<file path="src/rtl/uart_rx_port_pkg.sv">
// Shared IO-bus definitions for the UART receive port: bus commands, register
// offsets, STATUS bit positions and the receiver state encoding.
package uart_rx_port_pkg;

    localparam logic [1:0] CMD_READ    = 2'b00;
    localparam logic [1:0] CMD_WRITE   = 2'b01;
    localparam logic [1:0] CMD_READ_B  = 2'b10;
    localparam logic [1:0] CMD_WRITE_B = 2'b11;

    localparam logic [15:0] UART_RX_DATA   = 16'h0000;
    localparam logic [15:0] UART_RX_STATUS = 16'h0002;

    localparam int unsigned ST_RDY     = 0;
    localparam int unsigned ST_OVR     = 1;
    localparam int unsigned ST_FERR    = 2;
    localparam int unsigned ST_PERR    = 3;
    localparam int unsigned ST_CNT_LSB = 4;

    typedef enum logic [2:0] {
        RX_IDLE,
        RX_START,
        RX_DATA,
        RX_PARITY,
        RX_STOP,
        RX_WAIT_IDLE
    } rx_state_t;

    function automatic logic is_read_cmd(input logic [1:0] c);
        return (c == CMD_READ) || (c == CMD_READ_B);
    endfunction

    function automatic logic is_write_cmd(input logic [1:0] c);
        return (c == CMD_WRITE) || (c == CMD_WRITE_B);
    endfunction

endpackage

</file>
<file path="src/rtl/uart_rx_port_if.sv">
// IO-bus toggle run/done handshake as seen by the UART receive port.
interface uart_rx_port_if;
    logic [15:0] addr;
    logic [1:0]  cmd;
    logic        run;
    logic [15:0] wr_data;
    logic [15:0] rd_data;
    logic        done;

    modport master (output addr, cmd, run, wr_data, input rd_data, done);
    modport slave  (input addr, cmd, run, wr_data, output rd_data, done);
endinterface

</file>
<file path="src/rtl/uart_rx_fifo.sv">
// Synchronous byte FIFO; a push while full is accepted only if a pop frees a slot.
module uart_rx_fifo #(
    parameter int unsigned FIFO_DEPTH = 8
) (
    input  logic                              clk,
    input  logic                              reset_n,
    input  logic                              i_push,
    input  logic                              i_pop,
    input  logic [7:0]                        i_din,
    output logic [7:0]                        o_dout,
    output logic                              o_full,
    output logic                              o_empty,
    output logic [$clog2(FIFO_DEPTH+1)-1:0]   o_count
);
    localparam int unsigned AW = $clog2(FIFO_DEPTH);
    localparam int unsigned NW = $clog2(FIFO_DEPTH + 1);

    logic [7:0]    r_mem [FIFO_DEPTH];
    logic [AW-1:0] r_wr_ptr;
    logic [AW-1:0] r_rd_ptr;
    logic [NW-1:0] r_count;
    logic          w_wr;
    logic          w_rd;

    assign o_full  = (r_count == NW'(FIFO_DEPTH));
    assign o_empty = (r_count == '0);
    assign o_count = r_count;
    assign o_dout  = r_mem[r_rd_ptr];
    assign w_rd    = i_pop & ~o_empty;
    assign w_wr    = i_push & (~o_full | w_rd);

    always_ff @(posedge clk) begin
        if (w_wr) r_mem[r_wr_ptr] <= i_din;
    end

    always_ff @(posedge clk or negedge reset_n) begin
        if (!reset_n) begin
            r_wr_ptr <= '0;
            r_rd_ptr <= '0;
            r_count  <= '0;
        end else begin
            if (w_wr) r_wr_ptr <= r_wr_ptr + AW'(1);
            if (w_rd) r_rd_ptr <= r_rd_ptr + AW'(1);
            if (w_wr && !w_rd)      r_count <= r_count + NW'(1);
            else if (!w_wr && w_rd) r_count <= r_count - NW'(1);
        end
    end
endmodule

</file>
<file path="src/rtl/uart_rx_port.sv">
// UART receive port on the IO bus: 8N1 deserialiser into a FIFO with DATA/STATUS
// registers. Define UART_RX_PARITY_EN for 8E1 frames with parity checking.
module uart_rx_port
    import uart_rx_port_pkg::*;
#(
    parameter int unsigned CLK_FREQ   = 27000000,
    parameter int unsigned BAUD       = 115200,
    parameter int unsigned FIFO_DEPTH = 8
) (
    input  logic           clk,
    input  logic           reset_n,
    uart_rx_port_if.slave  bus,
    input  logic           uart_rxp,
    output logic           rx_ready
);
    localparam int unsigned DIV = CLK_FREQ / BAUD;
    localparam int unsigned CW  = $clog2(DIV + 1);
    localparam int unsigned NW  = $clog2(FIFO_DEPTH + 1);

    rx_state_t     r_state, w_state_nxt;
    logic          r_sync1, r_sync2;
    logic [CW-1:0] r_cnt;
    logic [2:0]    r_bit_idx;
    logic [7:0]    r_shift;
    logic          r_ovr, r_ferr, r_perr;
    logic          r_done, r_rx_ready;
    logic [15:0]   r_rd_data;

    logic w_rxs, w_tick, w_sample, w_bit_clr, w_push, w_ferr_set, w_perr_set, w_par_bad;
    logic w_pending, w_is_read, w_sel_data, w_sel_stat, w_pop, w_w1c, w_ovr_set;
    logic w_full, w_empty;
    logic [7:0]    w_dout;
    logic [NW-1:0] w_count;
    logic [15:0]   w_status, w_rd_value;
    logic          w_unused_bits;

    assign w_rxs  = r_sync2;
    assign w_tick = (r_cnt == CW'(1));

    always_ff @(posedge clk or negedge reset_n) begin
        if (!reset_n) begin
            r_sync1 <= 1'b1;
            r_sync2 <= 1'b1;
        end else begin
            r_sync1 <= uart_rxp;
            r_sync2 <= r_sync1;
        end
    end

    always_ff @(posedge clk or negedge reset_n) begin
        if (!reset_n) r_state <= RX_IDLE;
        else          r_state <= w_state_nxt;
    end

    always_comb begin
        w_state_nxt = r_state;
        unique case (r_state)
            RX_IDLE:      if (!w_rxs) w_state_nxt = RX_START;
            RX_START:     if (w_tick) w_state_nxt = w_rxs ? RX_IDLE : RX_DATA;
`ifdef UART_RX_PARITY_EN
            RX_DATA:      if (w_tick && r_bit_idx == 3'd7) w_state_nxt = RX_PARITY;
            RX_PARITY:    if (w_tick) w_state_nxt = RX_STOP;
`else
            RX_DATA:      if (w_tick && r_bit_idx == 3'd7) w_state_nxt = RX_STOP;
`endif
            RX_STOP:      if (w_tick) w_state_nxt = w_rxs ? RX_IDLE : RX_WAIT_IDLE;
            RX_WAIT_IDLE: if (w_rxs) w_state_nxt = RX_IDLE;
            default:      w_state_nxt = RX_IDLE;
        endcase
    end

    always_comb begin
        w_sample   = 1'b0;
        w_bit_clr  = 1'b0;
        w_push     = 1'b0;
        w_ferr_set = 1'b0;
        w_perr_set = 1'b0;
        unique case (r_state)
            RX_START: w_bit_clr = w_tick & ~w_rxs;
            RX_DATA:  w_sample  = w_tick;
`ifdef UART_RX_PARITY_EN
            RX_PARITY: w_perr_set = w_tick & ((^r_shift) ^ w_rxs);
`endif
            RX_STOP: begin
                w_push     = w_tick & w_rxs & ~w_par_bad;
                w_ferr_set = w_tick & ~w_rxs;
            end
            default: ;
        endcase
    end

    // Counter reloads continuously in IDLE so the half-bit delay is ready on the start edge.
    always_ff @(posedge clk or negedge reset_n) begin
        if (!reset_n) begin
            r_cnt     <= '0;
            r_bit_idx <= '0;
            r_shift   <= '0;
        end else begin
            if (r_state == RX_IDLE) r_cnt <= CW'(DIV / 2);
            else if (w_tick)        r_cnt <= CW'(DIV);
            else                    r_cnt <= r_cnt - CW'(1);
            if (w_bit_clr)     r_bit_idx <= '0;
            else if (w_sample) r_bit_idx <= r_bit_idx + 3'd1;
            if (w_sample) r_shift <= {w_rxs, r_shift[7:1]};
        end
    end

`ifdef UART_RX_PARITY_EN
    logic r_par_bad;
    always_ff @(posedge clk or negedge reset_n) begin
        if (!reset_n)       r_par_bad <= 1'b0;
        else if (w_bit_clr) r_par_bad <= 1'b0;
        else if (w_perr_set) r_par_bad <= 1'b1;
    end
    assign w_par_bad = r_par_bad;
`else
    assign w_par_bad = 1'b0;
`endif

    assign w_pending  = (bus.run != r_done);
    assign w_is_read  = is_read_cmd(bus.cmd);
    assign w_sel_data = (bus.addr[15:1] == UART_RX_DATA[15:1]);
    assign w_sel_stat = (bus.addr[15:1] == UART_RX_STATUS[15:1]);
    assign w_pop      = w_pending & w_is_read & w_sel_data & ~w_empty;
    assign w_w1c      = w_pending & is_write_cmd(bus.cmd) & w_sel_stat;
    assign w_ovr_set  = w_push & w_full & ~w_pop;

    uart_rx_fifo #(.FIFO_DEPTH(FIFO_DEPTH)) u_fifo (
        .clk     (clk),
        .reset_n (reset_n),
        .i_push  (w_push),
        .i_pop   (w_pop),
        .i_din   (r_shift),
        .o_dout  (w_dout),
        .o_full  (w_full),
        .o_empty (w_empty),
        .o_count (w_count)
    );

    always_comb begin
        w_status = '0;
        w_status[ST_RDY]  = r_rx_ready;
        w_status[ST_OVR]  = r_ovr;
        w_status[ST_FERR] = r_ferr;
        w_status[ST_PERR] = r_perr;
        w_status[ST_CNT_LSB +: 4] = 4'(w_count);
    end

    always_comb begin
        w_rd_value = '0;
        if (w_sel_data && !w_empty) w_rd_value = {8'h00, w_dout};
        else if (w_sel_stat)        w_rd_value = w_status;
    end

    // Set terms are OR-ed after the clear so a same-cycle error event survives a W1C.
    always_ff @(posedge clk or negedge reset_n) begin
        if (!reset_n) begin
            r_ovr      <= 1'b0;
            r_ferr     <= 1'b0;
            r_perr     <= 1'b0;
            r_done     <= 1'b0;
            r_rd_data  <= '0;
            r_rx_ready <= 1'b0;
        end else begin
            r_ovr  <= w_ovr_set  | (r_ovr  & ~(w_w1c & bus.wr_data[ST_OVR]));
            r_ferr <= w_ferr_set | (r_ferr & ~(w_w1c & bus.wr_data[ST_FERR]));
            r_perr <= w_perr_set | (r_perr & ~(w_w1c & bus.wr_data[ST_PERR]));
            r_rx_ready <= ~w_empty;
            if (w_pending) begin
                r_done <= ~r_done;
                if (w_is_read) r_rd_data <= w_rd_value;
            end
        end
    end

    assign bus.done      = r_done;
    assign bus.rd_data   = r_rd_data;
    assign rx_ready      = r_rx_ready;
    assign w_unused_bits = ^{bus.wr_data[15:4], bus.wr_data[0], bus.addr[0]};
endmodule
</file>
<file path="src/flat_wrapper.sv">
// flat-port wrapper written by rule: the top's interface ports become plain ports
module uart_rx_port_flat import uart_rx_port_pkg::*;
#(
    parameter int unsigned CLK_FREQ   = 27000000,
    parameter int unsigned BAUD       = 115200,
    parameter int unsigned FIFO_DEPTH = 8
)
  (clk, reset_n, uart_rxp, rx_ready, bus_addr, bus_cmd, bus_run, bus_wr_data, bus_rd_data, bus_done);
  uart_rx_port_if bus_i ();
  input  logic clk;
  input  logic reset_n;
  input  logic uart_rxp;
  output logic rx_ready;
  input wire logic [$bits(bus_i.addr)-1:0] bus_addr;
  input wire logic [$bits(bus_i.cmd)-1:0] bus_cmd;
  input wire logic [$bits(bus_i.run)-1:0] bus_run;
  input wire logic [$bits(bus_i.wr_data)-1:0] bus_wr_data;
  output wire logic [$bits(bus_i.rd_data)-1:0] bus_rd_data;
  output wire logic [$bits(bus_i.done)-1:0] bus_done;
  assign bus_i.addr = bus_addr;
  assign bus_i.cmd = bus_cmd;
  assign bus_i.run = bus_run;
  assign bus_i.wr_data = bus_wr_data;
  assign bus_rd_data = bus_i.rd_data;
  assign bus_done = bus_i.done;
  uart_rx_port #(.CLK_FREQ(CLK_FREQ), .BAUD(BAUD), .FIFO_DEPTH(FIFO_DEPTH)) u_core (.clk(clk), .reset_n(reset_n), .bus(bus_i), .uart_rxp(uart_rxp), .rx_ready(rx_ready));
endmodule
</file>
<file path="config.mk">
export PLATFORM = ihp-sg13g2
export DESIGN_NAME = uart_rx_port_flat
export DESIGN_NICKNAME = d
export VERILOG_FILES = /design/src/rtl/uart_rx_port_pkg.sv /design/src/rtl/uart_rx_port_if.sv /design/src/rtl/uart_rx_fifo.sv /design/src/rtl/uart_rx_port.sv /design/src/flat_wrapper.sv
export SDC_FILE = /design/constraint.sdc
export NUM_CORES = 1
export LEC_CHECK = 0
export ABC_CLOCK_PERIOD_IN_PS = 1800
export BUFFER_PORTS_ARGS = -buffer_cell sg13g2_buf_2
export CAP_MARGIN = 10
export CORE_MARGIN = 18
export CORE_UTILIZATION = 51
export CTS_BUF_LIST = sg13g2_buf_4 sg13g2_buf_8
export CTS_CLUSTER_DIAMETER = 100
export DETAILED_ROUTE_END_ITERATION = 8
export GPL_TIMING_DRIVEN = 0
export PLACE_DENSITY_LB_ADDON = 0.1
export SYNTH_ARGS = -nofsm -noshare
export SYNTH_HDL_FRONTEND = slang
export SYNTH_HIERARCHICAL = 1
export SYNTH_SLANG_ARGS = --single-unit
</file>
<file path="constraint.sdc">
create_clock -name clk -period 1.8 [get_ports clk]
set_input_delay 0.09 -clock clk [delete_from_list [all_inputs] [get_ports clk]]
set_output_delay 0.09 -clock clk [all_outputs]
set_load 0.05 [all_outputs]
</file>
# Word level (Yosys, flattened, before mapping)
# Memory sizes are Yosys's and may differ from the RTL's.
# Index checks and enable logic that the tools add are counted.
[totals]
register_bits = 55
mem_bits_rw = 64
in_bits = 38
word_cells = 106
n_memories = 1
[classes]
addsub = 6
n_eq_ne = 17
muxes = 22
bitwise = 28
reduce_logical = 17
[memory_table]
columns = ["name", "depth", "word_bits", "read_ports", "rd_ports_with_merged_regs", "wr", "line", "source"]
rows = [
  ["u_core.u_fifo.r_mem", 8, 8, 1, 0, 1, "uart_rx_fifo.sv:18", "logic [7:0] r_mem [FIFO_DEPTH];"],
]
[ops]
columns = ["op", "count"]
rows = [
  ["2-to-1 mux 3 bit", 8],
  ["2-to-1 mux 8 bit", 3],
  ["AND 1 bit", 17],
  ["2-to-1 mux 16 bit", 1],
  ["== test 15 x 1 -> 1 bit (second input constant)", 1],
  ["zero test 15 bit", 1],
  ["case mux 3 bit (5 select lines)", 1],
  ["adder 3 x 1 -> 3 bit (second input constant)", 3],
  ["== test 3 bit (second input constant)", 3],
  ["== test 8 x 1 -> 1 bit (second input constant)", 1],
  ["2-to-1 mux 4 bit", 2],
  ["inequality test 2 x 1 -> 1 bit (second input constant)", 4],
  ["inverter 1 bit", 8],
  ["subtractor 8 x 1 -> 8 bit (second input constant)", 1],
  ["2-to-1 mux 1 bit", 6],
  ["AND reduction 5 bit", 1],
  ["adder 4 x 1 -> 4 bit (second input constant)", 1],
  ["== test 2 bit (second input constant)", 2],
  ["== test 4 bit (second input constant)", 1],
  ["logical AND 1 bit", 4],
  ["zero test 4 bit", 1],
  ["nonzero test 2 bit", 2],
  ["subtractor 4 x 1 -> 4 bit (second input constant)", 1],
  ["== test 3 x 1 -> 1 bit (second input constant)", 1],
  ["other kinds (11)", 16],
]

# Longest topological paths before layout
# Gate-level depths: netlist of the first run.
[logic_depth]
ltp_word = 12
mapped_depth = 9

# Cells and area by module
# The synthesis of the first run kept the hierarchy.
[modules_own_cells]
columns = ["mod", "n_inst", "cells_per_inst", "area_per_inst_um2"]
rows = [
  ["uart_rx_fifo", 1, 241, 6404.7],
  ["uart_rx_port", 1, 197, 3443.7],
]

# Least setup slack after synthesis of the first run
# No wires, ideal clock.
[synth_path]
path_type = "register -> register"
from = "register u_core.r_done, in the netlist u_core/bus.done"
to = "memory u_core.u_fifo.r_mem[3][0]"
arrival_time_ns = 1.737
required_time_ns = 1.682
setup_slack_ns = -0.055
path_stages_with_launch = 10
n_path_buf = 2
synth_period_minus_slack_ns = 1.855
path_cell_list = "dfrbpq_1 -> xor2_1 -> nand2_1 -> nor4_1 -> inv_2 -> nand3_1 -> buf_4 -> nand4_1 -> buf_4 -> mux2_1"
[synth_via]
elab_chain_cells = 9
[synth_lines]
columns = ["item", "line", "source"]
rows = [
  ["from (decl)", "uart_rx_port.sv:26", "logic r_done, r_rx_ready;"],
  ["from (signal assigned)", "uart_rx_port.sv:170", "r_done <= ~r_done;"],
  ["inequality test 1 bit", "uart_rx_port.sv:120", "assign w_pending = (bus.run != r_done);"],
  ["AND 1 bit (3 in series)", "uart_rx_port.sv:124", "assign w_pop = w_pending & w_is_read & w_sel_data & ~w_empty;"],
  ["via u_core.w_pop", "uart_rx_port.sv:30", "logic w_pending, w_is_read, w_sel_data, w_sel_stat, w_pop, w_w1c, w_ovr_set;"],
  ["AND 1 bit", "uart_rx_fifo.sv:29", "assign w_rd = i_pop & ~o_empty;"],
  ["bitwise OR 1 bit", "uart_rx_fifo.sv:30", "assign w_wr = i_push & (~o_full | w_rd);"],
  ["AND 1 bit", "uart_rx_fifo.sv:30", ""],
  ["2-to-1 mux 1 bit", "uart_rx_fifo.sv:33", "if (w_wr) r_mem[r_wr_ptr] <= i_din;"],
  ["2-to-1 mux 1 bit (not written as such)", "uart_rx_fifo.sv:33", ""],
  ["to (decl)", "uart_rx_fifo.sv:18", ""],
]
# The timed path passes the listed nets, and every way through them passes these cells.

# Final worst setup path of the first run
[layout_path]
from = "register u_core.r_done, in the netlist u_core/bus.done"
to = "memory u_core.u_fifo.r_mem[1][1]"
# Same word-level chain as after synthesis.

==> metrics.md, run 1 <==
| Metric | Value |
|---|---|
| Count of state elements after synthesis | 111 |
| Number of buffers on the longest clock path | 2 |
| Mapped Avg Cell Area | 22.5 sq um |
| Via count of the first global-routing pass | 3881 |
| Number of diodes | 0 |
| Worst reg2reg startpoint | u_core/bus.done$_DFFE_PN0P_ |
| Most frequent cells in the layout | sg13g2_dfrbpq_1 (111), sg13g2_mux2_1 (81), sg13g2_tiehi (64), sg13g2_buf_1 (45), sg13g2_buf_2 (41) |
| Final setup skew | 5.78 ps |
| Die boundary width | 175 um |
| Number of max-fanout violations in the final report | 1 |
| Area Overhead vs Synth | 15.5% |
| Clk root buf | sg13g2_buf_8 |
| Pre-Repair DR Iteration Count | 4 |
| Nets | 633 |
| Critical Setup Path Class | register to register |
| Number of antenna violations at the first check in global routing | 0 |
| Drt initial violations | 143 |
| Critical Path Sink Type | register |
| Worst IR Drop VDD | 0.00295 V |
| Depth of the most critical reg-to-reg path | 10 |
| Normalized max-slew margin | 0.855 |
| Detail Route Antenna Nets | 0 |
| Well tap count | 0 |
| Gate Count Post-Synth | 438 |
| Instance count after placement with tap cells included | 572 |
| Crit share post-route | 0.923 |
| End of the worst register-to-register path | u_core/u_fifo/r_mem[1][1]$_DFFE_PP_ |
| Number of cells on the worst hold path | 4 |
| Leakage | 531 nW |
| CTS Sinks | 111 |
| Final-report setup violation count | 0 |
| Data required time at the worst endpoint | 1910 ps |
| Die area | 30600 sq um |
| I/O pin total | 56 |
| Sort of element at the start of the critical path | register |
| Routed wire length | 16800 um |
| Final-layout setup total negative slack | 0 ps |
| Count of non-filler cells in the finished layout | 594 |
| Die extent in y | 175 um |
| Max Fclk | 602 MHz |
| Most common cell after layout, fill and taps aside | sg13g2_dfrbpq_1 |
| Terminating pin of the worst hold path | u_core/r_perr$_DFF_PN0_ |
| Run status | complete, but fails checks |
| Path type of the worst min-delay path | primary input to register |
| Top cell type's share of synthesized area | 0.552 |
| Sequential fraction of the synthesis area | 0.552 |
| Count of final max-slew check failures | 0 |
| Violations in the final reports | max-fanout violations |
| Number of port buffers | 32 |
| Total standard cell area after synthesis | 9850 sq um |
| Average vias per placed instance | 6.20 |
| Slew @ Worst Pin | 364 ps |
| DRC violation count after routing | 0 |
| DP Wirelength | 12500 um |
| Initial cell density of the core | 0.522 |
| Last weighted congestion value of the routability-driven placer | 0.464 |
| Ratio of total power to cell area | 440 nW/um^2 |
| Worst slack on hold paths | 100 ps |
| Arrival time at the worst endpoint | 1770 ps |
| Largest driver fanout on the critical path | 8 |
| Leading register cell type out of synthesis | sg13g2_dfrbpq_1 |
| Post-layout min period | 1660 ps |
| Number of inserted filler cells in the final layout | 950 |
| CTS buffer count | 17 |
| Final Hold Violating Endpoints | 0 |
| Leading cell types by total area after synthesis | sg13g2_dfrbpq_1 (55%), sg13g2_mux2_1 (15%), sg13g2_mux4_1 (6.2%), sg13g2_o21ai_1 (2.8%), sg13g2_nand4_1 (2.3%) |
| Hold wc startpoint | bus_wr_data[3] |
| Share of cells above drive strength 1 | 0.140 |
| Rows | 36 |
| First-pass GRT wire length | 26400 um |
| Worst-skew pair later-pin latency | 230 ps |
| YS warnings | 5 |
| Detailed-route via count | 3685 |
| Clock H-tree levels | 4 |
| RSZ-0062 raised after global routing | no |
| CORE AREA | 18900 sq um |
| Count of cell types in the netlist | 34 |
| Clock tree from TritonCTS | done |
| Overall Global Routing Usage | 0.0763 |
| Number of max-cap violations | 0 |
| Most area-hungry cell type in the Yosys netlist | sg13g2_dfrbpq_1 |
| Pin count of the biggest net entering global routing | 17 |
| Clock-pin slew on the worst setup and hold paths | 30 ps |
| Detail-routed net length per standard cell | 28.2 um |
| Flop-to-flop setup slack | 140 ps |
| Global route overflow | 0 |
## final cells by class
type                    count  area, sq um  area share
repair buffers             68          584      0.0513
clock inverters             1         5.44    0.000478
plain buffers              32          367      0.0322
tie cells                  72          523      0.0459
inverters                  14         78.0     0.00686
multi-input cells         279         3980       0.350
flip-flops and latches    111         5440       0.478
clock buffers              17          401      0.0352
## kinds of logic after synthesis
kind of cell | count (synthesis) | share of synthesized area
AO/OA/AOI/OAI | 61 | 0.0615
XOR/XNOR | 12 | 0.0177
buffers and inverters | 46 | 0.0451
flip-flops | 111 | 0.552
multiplexers | 97 | 0.211
other | 2 | 0.00147
AND/OR/NAND/NOR | 109 | 0.111
## power breakdown
group	switching [mW]	internal (mW)	total, mW
combinational	0.152	0.0978	0.250
clock	0.573	0.691	1.26
sequential	0.0617	3.43	3.49
total	0.787	4.22	5.01
## synth_stat cells, types with 5 or more instances
library cell / number
sg13g2_a21oi_1: 16
sg13g2_xnor2_1: 9
sg13g2_nand3_1: 11
sg13g2_inv_1: 13
sg13g2_nor2_1: 16
sg13g2_buf_2: 5
sg13g2_o21ai_1: 30
sg13g2_buf_8: 5
sg13g2_buf_4: 6
sg13g2_nor3_1: 9
sg13g2_mux2_1: 81
sg13g2_a21o_1: 10
sg13g2_and3_1: 5
sg13g2_mux4_1: 16
sg13g2_nand4_1: 21
sg13g2_nand2_1: 14
sg13g2_dfrbpq_1: 111
sg13g2_nor2b_1: 9
sg13g2_buf_1: 16
## registers in the layout (all words and copies together), names as in the netlist
signal / count
u_core/u_fifo/r_rd_ptr: 3
u_core/bus.done: 1
u_core/r_ovr: 1
u_core/r_bit_idx: 3
u_core/r_shift: 8
u_core/r_ferr: 1
u_core/r_sync2: 1
u_core/rx_ready: 1
u_core/r_perr: 1
u_core/r_state: 3
u_core/r_sync1: 1
u_core/u_fifo/o_count: 4
u_core/bus.rd_data: 8
u_core/u_fifo/r_wr_ptr: 3
u_core/u_fifo/r_mem: 64
u_core/r_cnt: 8
## through the flow
| stage | power, mW | setup slack [ps] | utilization | instance area, sq um |
|---|---|---|---|---|
| after floorplan | 3.68 | 151 | - | 10400 |
| after global placement | 3.75 | -232 | 0.565 | 10700 |
| after detailed placement | 3.77 | -305 | 0.577 | 10900 |
| after CTS | 5.02 | 30.6 | 0.601 | 11300 |
| after global routing | 5.15 | 7.97 | 0.603 | 11400 |
| final | 5.01 | 138 | 0.603 | 11400 |
## what timing repair did
action / in CTS / in global routing
setup buffers: 1 / 1
hold buffers: 1 / 1
gates resized for setup: 4 / 5
endpoints found under the setup margin: 60 / 38
gates cloned: 0 / 0
pin swaps: 1 / 3
hold endpoints to repair: 1 / 1
## routing by layer
metal	up-vias	wire length, um	GRT usage
Metal4	0	488	0.00222
Metal3	66	7610	0.126
Metal5	-	0	0
Metal1	1934	-	-
Metal2	1685	8670	0.184
## critical path, stage by stage (launching register included)
cell	delay, ps
sg13g2_dfrbpq_1	210
sg13g2_xor2_1	160
sg13g2_nand2_1	130
sg13g2_nor4_2	220
sg13g2_inv_2	80
sg13g2_nand3_1	80
sg13g2_buf_4	110
sg13g2_buf_2	110
sg13g2_nand4_1	130
sg13g2_buf_4	150
sg13g2_mux2_1	150
## worst max-delay path by stage
stage	from	end	slack [ps]	cells past startpoint
2_1_floorplan	u_core/bus.done$_DFFE_PN0P_	u_core/u_fifo/r_mem[3][0]$_DFFE_PP_	150	9
3_3_place_gp	u_core/r_cnt[6]$_DFF_PN0_	u_core/u_fifo/r_mem[0][3]$_DFFE_PP_	-230	8
3_5_place_dp	u_core/r_cnt[6]$_DFF_PN0_	u_core/u_fifo/r_mem[0][3]$_DFFE_PP_	-300	8
4_1_cts	u_core/r_cnt[6]$_DFF_PN0_	u_core/u_fifo/r_mem[0][5]$_DFFE_PP_	30	8
5_1_grt	u_core/bus.done$_DFFE_PN0P_	u_core/u_fifo/r_mem[1][2]$_DFFE_PP_	8	10
6_report	u_core/bus.done$_DFFE_PN0P_	u_core/u_fifo/r_mem[1][1]$_DFFE_PP_	140	10
Note: power is estimated with default switching activity, not from simulation.
==> run 2, diff against run 1 <==
--- a/config.mk
+++ b/config.mk
@@ -5,6 +5,7 @@
 export SDC_FILE = /design/constraint.sdc
 export NUM_CORES = 1
 export LEC_CHECK = 0
+export ABC_AREA = 1
 export ABC_CLOCK_PERIOD_IN_PS = 1800
 export BUFFER_PORTS_ARGS = -buffer_cell sg13g2_buf_2
 export CAP_MARGIN = 10
@@ -12,6 +13,7 @@
 export CORE_UTILIZATION = 51
 export CTS_BUF_LIST = sg13g2_buf_4 sg13g2_buf_8
 export CTS_CLUSTER_DIAMETER = 100
+export CTS_CLUSTER_SIZE = 4
 export DETAILED_ROUTE_END_ITERATION = 8
 export GPL_TIMING_DRIVEN = 0
 export PLACE_DENSITY_LB_ADDON = 0.1
==> run 2 against run 1 <==
The run still ends with max-fanout violations unresolved. Sequential share of layout area fell by 0.051 points. Utilization up 0.76 points. Synthesized cell count grew 37%. Setup slack worse by 79 ps. Worst hold slack worse by 75 ps. Register-to-register slack got worse by 70 ps. Area after synthesis decreased by 1.6%. Total power up 0.92%. Global-route usage up 0.55 points. Maximum frequency decreased by 4.5%.
==> metrics.md, run 2 <==
| Metric | Value |
|---|---|
| Detail Route Antenna Nets | 0 (unchanged) |
| Flop-to-flop setup slack | 70 ps (-70 ps) |
| Sw power | 0.854 mW (+8.5%) |
| Power Total | 5.05 mW (+0.92%) |
| Critical Path Sink Type | register |
| Pin count of the biggest net entering global routing | 17 (unchanged) |
| Slew @ Worst Pin | 309 ps (-54.5 ps) |
| Number of diodes | 0 (unchanged) |
| Terminating pin of the worst hold path | u_core/bus.rd_data[2]$_DFFE_PN0P_ |
| Worst IR Drop VDD | 0.00576 V (+95%) |
| Combinational Power Share | 0.070 (+0.020) |
| Count of cell types in the netlist | 32 (-5.9%) |
| Detailed-route via count | 4371 (+19%) |
| Routed length on Metal4 | 588 um (+20%) |
| Number of max-cap violations | 0 (unchanged) |
| Gate Count Post-Synth | 599 (+37%) |
| Crit-path max cell delay | 360 ps (+140 ps) |
| Count of state elements after synthesis | 111 (unchanged) |
| Leading cell types by total area after synthesis | sg13g2_dfrbpq_1 (56%), sg13g2_nand2_1 (8.2%), sg13g2_o21ai_1 (7.9%), sg13g2_inv_1 (3.6%), sg13g2_nor2_1 (3.2%) |
| DP Wirelength | 13800 um (+10%) |
| Clock H-tree levels | 4 (unchanged) |
| CORE AREA | 18700 sq um (-1.0%) |
| Detail-routed net length per standard cell | 23.5 um (-17%) |
| Die boundary width | 174 um (-0.65%) |
| Data required time at the worst endpoint | 2010 ps (+100 ps) |
| Global route overflow | 0 (unchanged) |
| Number of inserted filler cells in the final layout | 966 (+1.7%) |
| Switching Share | 0.169 (+0.0118) |
| Clock network fraction of total power | 0.248 (-0.005) |
| Area after DPL | 10700 sq um (-1.8%) |
| Ratio of total power to cell area | 443 nW/um^2 (+0.71%) |
| Hold wc startpoint | bus_cmd[0] |
| Arrival time at the worst endpoint | 1950 ps (+180 ps) |
| Count of final max-slew check failures | 0 (unchanged) |
| I/O pin total | 56 (unchanged) |
| Area used by multi-input combinational logic | 3580 sq um (-10%) |
| Well tap count | 0 (unchanged) |
| Final-layout setup total negative slack | 0 ps (unchanged) |
| CTS Sinks | 111 (unchanged) |
| DRC violation count after routing | 0 (unchanged) |
| Total standard cell area after synthesis | 9690 sq um (-1.6%) |
| Number of port buffers | 32 (unchanged) |
| Sequential fraction of the synthesis area | 0.561 (+0.00922) |
| Wire length the detailed router placed on Metal2 | 9610 um (+11%) |
| Run status | complete, but fails checks |
| Average vias per placed instance | 5.66 (-8.7%) |
| Cell with the most instances after synthesis | sg13g2_dfrbpq_1 |
| Most area-hungry cell type in the Yosys netlist | sg13g2_dfrbpq_1 |
| Sort of element at the start of the critical path | primary input |
| Critical-path cell with the highest stage delay | sg13g2_dlygate4sd3_1 |
| Int Power | 4.20 mW (-0.50%) |
| Routed wire length | 18100 um (+8.0%) |
| FF+latch area | 5440 sq um (+0.10%) |
| Fraction of power consumed by sequential logic | 0.682 (-0.016) |
| Most common cell after layout, fill and taps aside | sg13g2_nand2_1 |
| Worst-skew pair later-pin latency | 340 ps (+110 ps) |
| Largest driver fanout on the critical path | 8 (unchanged) |
| Metal3 wirelength from detailed routing | 7920 um (+4.1%) |
| Initial cell density of the core | 0.519 (-0.00317) |
| Clk root buf | sg13g2_buf_4 |
| Register bank with the most flops | u_core/u_fifo/r_mem |
| Die extent in y | 174 um (-0.65%) |
| Die area | 30200 sq um (-1.3%) |
| Normalized max-slew margin | 0.877 (+0.0217) |
| Number of max-fanout violations in the final report | 1 (unchanged) |
| Most used standard cells in the synthesized netlist | sg13g2_dfrbpq_1 (111), sg13g2_nand2_1 (109), sg13g2_o21ai_1 (84) |
| Via count of the first global-routing pass | 4429 (+14%) |
| CP cell instances | dlygate4sd3_1 > buf_2 > xnor2_1 > nor2_2 > buf_8 > nand3_1 > nor2_2 > buf_8 > inv_1 > nand3_1 > nand2_2 > inv_4 > nand2b_2 > nor3_2 > buf_8 > buf_2 > nand2_2 > o21ai_1 |
| Clock tree from TritonCTS | done |
| Path type of the worst min-delay path | primary input to register |
| Share of cells above drive strength 1 | 0.146 (+0.00664) |
| Most numerous cell on the critical path | sg13g2_buf_8 |
| Top cell type's share of synthesized area | 0.561 (+0.00922) |
| Critical Setup Path Class | primary input to register |
| Violations in the final reports | max-fanout violations |
| Rows | 36 (unchanged) |
| Nets | 811 (+28%) |
| Depth of the most critical reg-to-reg path | 16 (+6) |
| Pre-Repair DR Iteration Count | 4 (unchanged) |
| Post-layout min period | 1740 ps (+79.0 ps) |
| Final Hold Violating Endpoints | 0 (unchanged) |
| Overall Global Routing Usage | 0.0819 (+0.00555) |
| Leakage | 516 nW (-2.8%) |
| Final-report setup violation count | 0 (unchanged) |
| Number of cells on the worst hold path | 4 (unchanged) |
| End of the worst register-to-register path | u_core/u_fifo/r_mem[0][5]$_DFFE_PP_ |
| Number of antenna violations at the first check in global routing | 0 (unchanged) |
| Clock-pin slew on the worst setup and hold paths | 40 ps (about the same) |
| Area Overhead vs Synth | 17.7% |
| Number of flip-flops in the largest register | 64 (unchanged) |
| Number of buffers on the longest clock path | 2 (unchanged) |
| Worst reg2reg startpoint | u_core/bus.done$_DFFE_PN0P_ |
| Max Fclk | 574 MHz (-4.5%) |
| CTS buffer count | 17 (unchanged) |
| Final setup skew | 3.47 ps (-2.30 ps) |
| Leading register cell type out of synthesis | sg13g2_dfrbpq_1 |
| Crit share post-route | 0.967 (+0.0439) |
| YS warnings | 5 (unchanged) |
| First-pass GRT wire length | 28500 um (+8.1%) |
| Mapped Avg Cell Area | 16.2 sq um (-28%) |
| Last weighted congestion value of the routability-driven placer | 0.526 (+13%) |
| Drt initial violations | 191 (+34%) |
| Most frequent cells in the layout | sg13g2_nand2_1 (109), sg13g2_dfrbpq_1 (108), sg13g2_o21ai_1 (84), sg13g2_inv_1 (65), sg13g2_tiehi (64) |
| Design Area, Final | 11400 sq um (+0.21%) |
run 2: per-stage QoR:
step	util	hold WS, ps	worst slack [ps]	instances
finish	0.610	25.3	58.9	772
global route	0.610	19.0	-30.9	772
CTS	0.604	11.7	0.133	762
detailed placement	0.572	193	-437	729
global placement	0.561	185	-102	701
floorplan	-	141	93.4	669
run 2: kinds of logic after synthesis:
kind of cell,synth area share
AND/OR/NAND/NOR,0.209
AO/OA/AOI/OAI,0.140
multiplexers,0.00375
flip-flops,0.561
other,0.00150
buffers and inverters,0.0678
XOR/XNOR,0.0165
run 2: area by class of cell:
class	count	area share
flip-flops and latches	111	0.477
multi-input cells	393	0.314
repair buffers	85	0.0706
tie cells	72	0.0458
clock buffers	17	0.0344
inverters	67	0.0328
plain buffers	26	0.0248
clock inverters	1	0.000477
run 2: critical path, delay by kind of cell:
kind,cells,cell delay (ps)
and+or+nand+nor,8,740
xor gates and xnor gates,1,120
AOI/OAI and AO/OA,1,40
buffers and inverters,8,970
run 2: how the worst max path moves through the flow:
| stage | from | to | slack [ps] | cells after the start |
|---|---|---|---|---|
| after floorplan | u_core/bus.done$_DFFE_PN0P_ | u_core/u_fifo/r_mem[4][3]$_DFFE_PP_ | 90 | 13 |
| after global placement | bus_addr[14] | u_core/u_fifo/r_mem[5][1]$_DFFE_PP_ | -100 | 14 |
| after detailed placement | u_core/bus.done$_DFFE_PN0P_ | u_core/u_fifo/r_mem[5][1]$_DFFE_PP_ | -440 | 16 |
| after CTS | u_core/bus.done$_DFFE_PN0P_ | u_core/u_fifo/r_mem[5][1]$_DFFE_PP_ | 0.1 | 16 |
| after global routing | u_core/bus.done$_DFFE_PN0P_ | u_core/u_fifo/r_mem[3][5]$_DFFE_PP_ | -30 | 16 |
| final | bus_run | u_core/u_fifo/r_mem[0][5]$_DFFE_PP_ | 60 | 18 |
run 2: power by group through the flow:
stage | Clock (mW) | Sequential (mW) | Combinational [mW]
final | 1.25 | 3.45 | 0.354
after floorplan | 0 | 3.47 | 0.247
after CTS | 1.27 | 3.44 | 0.346
after global routing | 1.36 | 3.45 | 0.409
after detailed placement | 0 | 3.48 | 0.334
after global placement | 0 | 3.48 | 0.313
run 2: timing repair:
action                                  CTS  global route
pin swaps                                 4            10
hold buffers                              5             0
hold endpoints to repair                  5             0
cloned                                    0             0
setup buffers                            10            10
endpoints found under the setup margin   64            65
gates resized for setup                  11            12
run 2: per-layer routing:
metal,part of all wire,GRT usage,vias up
Metal1,-,-,2346
Metal2,0.53,0.211,1937
Metal3,0.44,0.126,88
Metal4,0.032,0,0
Metal5,0,0,-
